--- src/rtl/stall_ctrl.sv ---
// Pipeline hazard controller: Tuse/Tnew data stalls plus a mult/div busy tracker.
// Optional stall performance counter enabled by defining STALL_PERF_EN.
module stall_ctrl #(
  parameter int MULT_CYCLES = 5,
  parameter int DIV_CYCLES  = 10,
  parameter int CNT_W       = 4
) (
  input  logic        clk,
  input  logic        reset,
  input  logic [4:0]  Rs_ID,
  input  logic [4:0]  Rt_ID,
  input  logic [1:0]  Tuse_rs_ID,
  input  logic [1:0]  Tuse_rt_ID,
  input  logic        RegWrite_EX,
  input  logic        RegWrite_MEM,
  input  logic [4:0]  A3_EX,
  input  logic [4:0]  A3_MEM,
  input  logic [1:0]  Tnew_EX,
  input  logic [1:0]  Tnew_MEM,
  input  logic        MD_ID,
  input  logic        Start_EX,
  input  logic        MDOp_EX,
  output logic        En_PC,
  output logic        En_IF_ID,
  output logic        Clr_ID_EX,
  output logic        Busy,
  output logic [31:0] Stall_Cnt
);

  typedef enum logic {IDLE, BUSY} state_t;

  state_t           state_reg;
  logic [CNT_W-1:0] cnt_reg;
  logic [CNT_W-1:0] load_next;
  logic             busy_reg;

  logic [4:0] src  [2];
  logic [1:0] tuse [2];
  logic [1:0] op_stall;
  logic       md_stall;
  logic       stall;

  assign src[0]  = Rs_ID;
  assign src[1]  = Rt_ID;
  assign tuse[0] = Tuse_rs_ID;
  assign tuse[1] = Tuse_rt_ID;

  // Tuse = 3 can never be below a 2-bit Tnew, so unused operands drop out naturally.
  generate
    for (genvar gi = 0; gi < 2; gi++) begin : g_operand
      logic hit_ex;
      logic hit_mem;
      assign hit_ex  = RegWrite_EX  && (A3_EX  == src[gi]) && (tuse[gi] < Tnew_EX);
      assign hit_mem = RegWrite_MEM && (A3_MEM == src[gi]) && (tuse[gi] < Tnew_MEM);
      assign op_stall[gi] = (src[gi] != 5'd0) && (hit_ex || hit_mem);
    end
  endgenerate

  assign md_stall = MD_ID && (Start_EX || busy_reg);
  // Reset forces the pipeline free-running regardless of hazard inputs.
  assign stall    = !reset && ((|op_stall) || md_stall);

  assign En_PC     = !stall;
  assign En_IF_ID  = !stall;
  assign Clr_ID_EX = stall;
  assign Busy      = busy_reg;

  assign load_next = MDOp_EX ? CNT_W'(DIV_CYCLES) : CNT_W'(MULT_CYCLES);

  always_ff @(posedge clk or posedge reset) begin
    if (reset) begin
      state_reg <= IDLE;
      cnt_reg   <= '0;
      busy_reg  <= 1'b0;
    end else begin
      case (state_reg)
        IDLE: begin
          if (Start_EX) begin
            state_reg <= BUSY;
            cnt_reg   <= load_next;
            busy_reg  <= 1'b1;
          end
        end
        BUSY: begin
          // A Start arriving here is ignored; the count is never reloaded mid-operation.
          cnt_reg <= cnt_reg - 1'b1;
          if (cnt_reg == CNT_W'(1)) begin
            state_reg <= IDLE;
            busy_reg  <= 1'b0;
          end
        end
        default: begin
          state_reg <= IDLE;
          cnt_reg   <= '0;
          busy_reg  <= 1'b0;
        end
      endcase
    end
  end

`ifdef STALL_PERF_EN
  logic [31:0] stall_cnt_reg;

  always_ff @(posedge clk or posedge reset) begin
    if (reset) begin
      stall_cnt_reg <= 32'd0;
    end else if (stall) begin
      stall_cnt_reg <= stall_cnt_reg + 32'd1;
    end
  end

  assign Stall_Cnt = stall_cnt_reg;
`else
  assign Stall_Cnt = 32'd0;
`endif

endmodule

--- config.mk ---
export PLATFORM = asap7
export DESIGN_NAME = stall_ctrl
export DESIGN_NICKNAME = d
export VERILOG_FILES = /design/src/rtl/stall_ctrl.sv
export SDC_FILE = /design/constraint.sdc
export NUM_CORES = 1
export LEC_CHECK = 0
export ABC_CLOCK_PERIOD_IN_PS = 270
export BUFFER_PORTS_ARGS = -buffer_cell BUFx2_ASAP7_75t_R
export CAP_MARGIN = 20
export CELL_PAD_IN_SITES_DETAIL_PLACEMENT = 0
export CELL_PAD_IN_SITES_GLOBAL_PLACEMENT = 1
export CORE_ASPECT_RATIO = 0.8
export CORE_UTILIZATION = 28
export CORNER = TC
export CTS_BUF_LIST = BUFx8_ASAP7_75t_R
export DETAILED_ROUTE_END_ITERATION = 6
export GPL_TIMING_DRIVEN = 0
export HOLD_SLACK_MARGIN = 10.0
export PLACE_DENSITY_LB_ADDON = 0.1
export SYNTH_ARGS = -nofsm -noshare
export SYNTH_HDL_FRONTEND = slang
export SYNTH_SLANG_ARGS = --single-unit
--- constraint.sdc ---
# times in ps, capacitances in fF
create_clock -name clk -period 270 [get_ports clk]
set_input_delay 54 -clock clk [delete_from_list [all_inputs] [get_ports clk]]
set_output_delay 54 -clock clk [all_outputs]
set_load 0.5 [all_outputs]
==> results of run 1 <==
==> critical path, stage by stage <==
cell and delay (ps):
BUFx12f 13, XNOR2x1 20, OA21x2 22, AND4x1 28, AND4x1 28, OA211x2 30
NOR3x1 18, BUFx3 21, BUFx3 16
==> cell usage after synthesis <==
cell / number / area, µm²
AND2x2: 3 / 0.262
AND3x1: 5 / 0.437
AND4x1: 6 / 0.612
AO21x1: 4 / 0.350
AO221x1: 1 / 0.146
AO22x1: 6 / 0.787
AOI21x1: 1 / 0.117
BUFx2: 34 / 2.48
DFFASRHQNx1: 6 / 2.27
INVx1: 10 / 0.437
INVx3: 1 / 0.0729
NAND2x1: 3 / 0.262
NOR2x1: 2 / 0.175
NOR3x1: 1 / 0.160
OA211x2: 1 / 0.117
OA21x2: 7 / 0.714
OR3x2: 1 / 0.102
OR4x1: 1 / 0.102
OR5x1: 1 / 0.117
OR5x2: 1 / 0.131
TIEHIx1: 1 / 0.0437
TIELOx1: 1 / 0.0437
XNOR2x1: 5 / 0.875
XNOR2x2: 17 / 2.73
==> metrics by stage <==
step	TNS [ps]	std cells	setup WS, ps
2_1_floorplan	0	155	0.346
3_3_place_gp	-111	237	-48.6
3_5_place_dp	-114	237	-49.9
4_1_cts	-72.6	241	-34.8
5_1_grt	-86.1	241	-39.7
6_report	-69.9	241	-34.5
==> what timing repair did <==
item                                    4_1_cts  5_1_grt
pin swaps                                    13        3
gates resized for setup                      42        1
hold buffers                                  0        0
setup buffers                                 1        0
gates cloned                                  0        0
endpoints found under the setup margin        3        3
==> layout make-up <==
type	count	share of cell area (%)
buffer	34	11.5
sequential	6	10.5
timing repair buffer	39	21.6
tap	44	5.93
inverter	11	2.43
clock buffer	3	2.43
tie	38	7.68
multi-input combinational	66	37.9
==> metal layers <==
metal,up-vias,wire [µm],global-route usage [%]
M1,476,-,-
M2,524,120,10.1
M3,94,114,7.40
M4,29,46,3.13
M5,0,30,3.33
M6,0,0,0
M7,-,0,0
==> cell families after synthesis <==
family	count (synthesis)	synth area share, %
buffers and inverters	45	22.1
AOI/OAI and AO/OA	20	16.5
and+or+nand+nor	24	17.4
other	2	0.646
DFF	6	16.8
xor gates and xnor gates	22	26.6
==> power by group through the flow <==
stage | Sequential [µW] | Combinational (µW) | Clock (µW)
finish | 58.9 | 118 | 47.1
global route | 60.0 | 123 | 48.9
CTS | 59.1 | 117 | 47.6
detailed placement | 59.5 | 109 | 0
global placement | 59.5 | 108 | 0
floorplan | 57.7 | 86.8 | 0
==> worst max path at each step <==
stage	start	end	slack, ps
global route	Rt_ID[3]	En_PC	-40
finish	Rs_ID[3]	En_PC	-34
global placement	Rt_ID[3]	En_PC	-49
detailed placement	Rt_ID[0]	En_PC	-50
CTS	Rt_ID[0]	En_PC	-35
floorplan	Rs_ID[3]	En_PC	0.3
==> run metrics, run 1 <==
final hold violations 0; FF-to-FF path depth 4; crit path time final 304 ps; vias in the first global route 1126; core area 45.9 µm²; worst reg2reg endpoint cnt_reg[1]; die width 9.78 µm; Area Growth Syn to Fin 59.7%; WP data required 216 ps; Routed Antenna Nets 0; Peak Freq 3.28 GHz; Final Max Tran Viols 0; Ys Warns 1; CP Capture Type output port; TritonRoute pass-1 iters 2; failing checks setup timing; RR Startpoint state_reg; DIE AREA 80.4 µm²; Min-Delay Path Class in -> async; CTS tree built; max cap viols 0; Max Buffers Root-to-Sink 2; Rows 22; synthesized cell area 13.5 µm²; syn_area_per_cell 0.114 µm²; FILL cells 245; largest net degree at the start of global routing 11; relative slew slack 85.6%; Ports 71; routed vias/inst 4.66; period utilisation layout 113%; status finished with violations; total number of vias 1123; Seq pwr share 26.3%; clock skew 0.470 ps; storage element area 2.27 µm²; TritonCTS Sinks 6; CTS Buf Count 3; GPL Wtd Cong 0.533; Clock Latency Late Sink 41 ps; Root Driver BUFx8; Int Power 160 µW; Min Hold Slack 16.3 ps; Comb pwr share 52.7%; Worst Path Arrival 250 ps; reg2reg setup slack 95 ps; Initial Util 29.5%; post-layout util 47.2%; NetSw 64.3 µW; share of cells above drive strength 1 55.3%; RSZ-0062 raised after global routing true; post-synthesis cell type count 24; iteration-0 DRC count of the detailed router 13; clock power share 21.0%; total track usage 4.78%; number of flip-flops under the largest register name 4; final instance area 21.6 µm²; post-DP HPWL 289 µm; area of the multi-input gates 8.21 µm²; htree depth 1; Die Ht 8.22 µm; final wirelength 312 µm; sw frac 28.7%; Mapped Cells 119; Tot Pwr 224 µW; setup ws final -34.5 ps; area post-placement 19.2 µm²; P_leak 0.0191 µW; Critical Path Source Type primary input; commonest non-fill, non-tap cell in the layout BUFx2; Synth Register Bits 6; Final setup viols 3; PwrDens 10300 nW/µm²; commonest cells after routing, fill and taps aside BUFx2 (59), TIELOx1 (32), XNOR2x2 (17), INVx1 (9), BUFx12f (9); Clock transition at path regs 9 ps; post-synthesis sequential area ratio 16.8%; peak fanout along the critical path 3; Crit Path Class in -> out; DRC 0; antenna cell count 0; Avg WL per Cell 1.29 µm; Port-buffer cells 38; Worst Max-Slew Pin Slew 46.1 ps; total grt overflow 0; first-pass GRT wire length 489 µm; worst vdd ir 0.00356 V; Final nets 234
Note: power is estimated with default switching activity, not from simulation.
==> run 2, diff against run 1 <==
CAP_MARGIN = not set   (was 20)
GPL_TIMING_DRIVEN = 1   (was 0)
==> run 2 against run 1 <==
  * The flow still finishes with violations (setup timing)
  * Design area decreased by 12%
  * Register-to-register slack worse by 18 ps
  * First-iteration DRC count decreased by 62%
  * Combinational power shrank 11%
  * Die area is the same
  * Critical path type unchanged
  * Largest cell class unchanged
  * Sequential power is 5.4% higher
  * Critical path depth is 1 lower
  * Worst setup slack gained 15 ps
  * Via count shrank 3.6%
==> run metrics, run 2 (synthesized netlist as in run 1, its figures left out) <==
total length of routed M4 wires 46 µm; M3 wire len 115 µm; failing checks setup timing; Clock Latency Late Sink 41 ps; Port-buffer cells 38; commonest non-fill, non-tap cell in the layout TIELOx1; setup ws final -19.8 ps; Crit Path Class in -> out; relative slew slack 70.0%; Rows 22; Initial Util 29.5%; CP max stage delay 30 ps; first-pass GRT wire length 520 µm; Post-CTS Setup Inserts 0; die width 9.78 µm; final hold violations 0; number of flip-flops under the largest register name 4; Final nets 204; routed vias/inst 5.13; antenna cell count 0; CTS Buf Count 3; total grt overflow 0; iteration-0 DRC count of the detailed router 5; TritonCTS Sinks 6; DRC 0; Worst Max-Slew Pin Slew 96.1 ps; TritonRoute pass-1 iters 2; clock skew 0.494 ps; # hold bufs at CTS 0; commonest cells after routing, fill and taps aside TIELOx1 (32), BUFx2 (25), XNOR2x2 (17), INVx1 (9), BUFx3 (8); Peak Freq 3.45 GHz; worst vdd ir 0.00411 V; RSZ-0062 raised after global routing true; Ports 71; Routed Antenna Nets 0; vias in the first global route 1142; largest net degree at the start of global routing 12; PwrDens 11300 nW/µm²; Critical Path Source Type primary input; Die Ht 8.22 µm; post-DP HPWL 288 µm; total number of vias 1083; Tot Pwr 215 µW; CP Capture Type output port; GPL Wtd Cong 0.519; post-route setup TNS -56.0 ps; htree depth 1; CP Cell Sequence BUFx12f > XNOR2x1 > OA21x2 > AND4x1 > AND4x1 > OA211x2 > NOR3x1 > BUFx3; Max Buffers Root-to-Sink 2; core area 45.9 µm²; Crit-path slowest cell OA211x2; max cap viols 0; Worst Path Arrival 236 ps; Layout Cells excl Fill 211; cell repeated most along the worst path AND4x1; wl on M2 128 µm; Area Growth Syn to Fin 40.5%; total track usage 5.00%; Final Max Tran Viols 0; share of cells above drive strength 1 46.7%; DIE AREA 80.4 µm²; area post-placement 17.1 µm²; Post-Place Cells 208; Root Driver BUFx8; crit path time final 290 ps; Avg WL per Cell 1.52 µm; Final setup viols 3; peak fanout along the critical path 2; Clock transition at path regs 9 ps; WP data required 216 ps; final wirelength 321 µm; period utilisation layout 107%; DP Worst Slack -35.1 ps; Min-Delay Path Class in -> async; status finished with violations; CTS tree built; P_leak 0.0142 µW; final instance area 19.0 µm²
[run 2: cell count changes in the layout (fill, tap and decap cells not counted), sizes merged]
cell | previous run | this run
BUF | 76 | 46
[run 2: metal layers]
metal / vias to the layer above / part of all wire (%) / global-route usage (%)
M1: 414 / - / -
M2: 553 / 40 / 11.0
M3: 87 / 36 / 7.64
M4: 29 / 14 / 3.38
M5: 0 / 9.3 / 3.00
M6: 0 / 0 / 0
M7: - / 0 / 0
[run 2: final timing paths]
check	start	endpoint	slack [ps]	depth (start not counted)
worst max register to register	state_reg	cnt_reg[1]	77	3
min in group clk	Start_EX	Busy	60	4
worst min-delay path	reset	state_reg	17	2
worst min register to register	Busy	Busy	78	2
worst max-delay path	A3_EX[1]	En_PC	-20	8
max in group asynchronous	reset	cnt_reg[3]	239	2
[run 2: what timing repair did]
action                     4_1_cts  5_1_grt
cloned                           0        0
pin swaps                       15        2
gates resized for setup         39        0
setup endpoints to repair        3        3
[run 2: final cells by class]
cell class	count	area (µm²)
Tie cell	38	1.66
Tap cell	44	1.28
Multi-Input combinational cell	66	8.19
Timing Repair Buffer	43	4.56
Fill cell	241	26.8
Clock buffer	3	0.525
Sequential cell	6	2.27
Inverter	11	0.525
[run 2: stage by stage]
step | hold slack (ps) | util [%]
CTS | 17.2 | 41.5
finish | 16.6 | 41.5
global placement | 60.2 | 37.3
global route | 17.4 | 41.5
floorplan | 38.6 | -
detailed placement | 60.6 | 37.3
[run 2: power by group]
part	switching [µW]	internal [µW]	leakage (µW)
Combinational	37.4	67.8	0.0124
Clock	10.4	37.4	0.000716
Sequential	15.9	46.2	0.00110
Total	63.7	151	0.0142
[run 2: worst max-delay path, delay by kind of cell]
kind            cells  cell delay, ps
buf+inv             2              33
compound gates      2              53
simple gates        3              75
xor+xnor            1              20
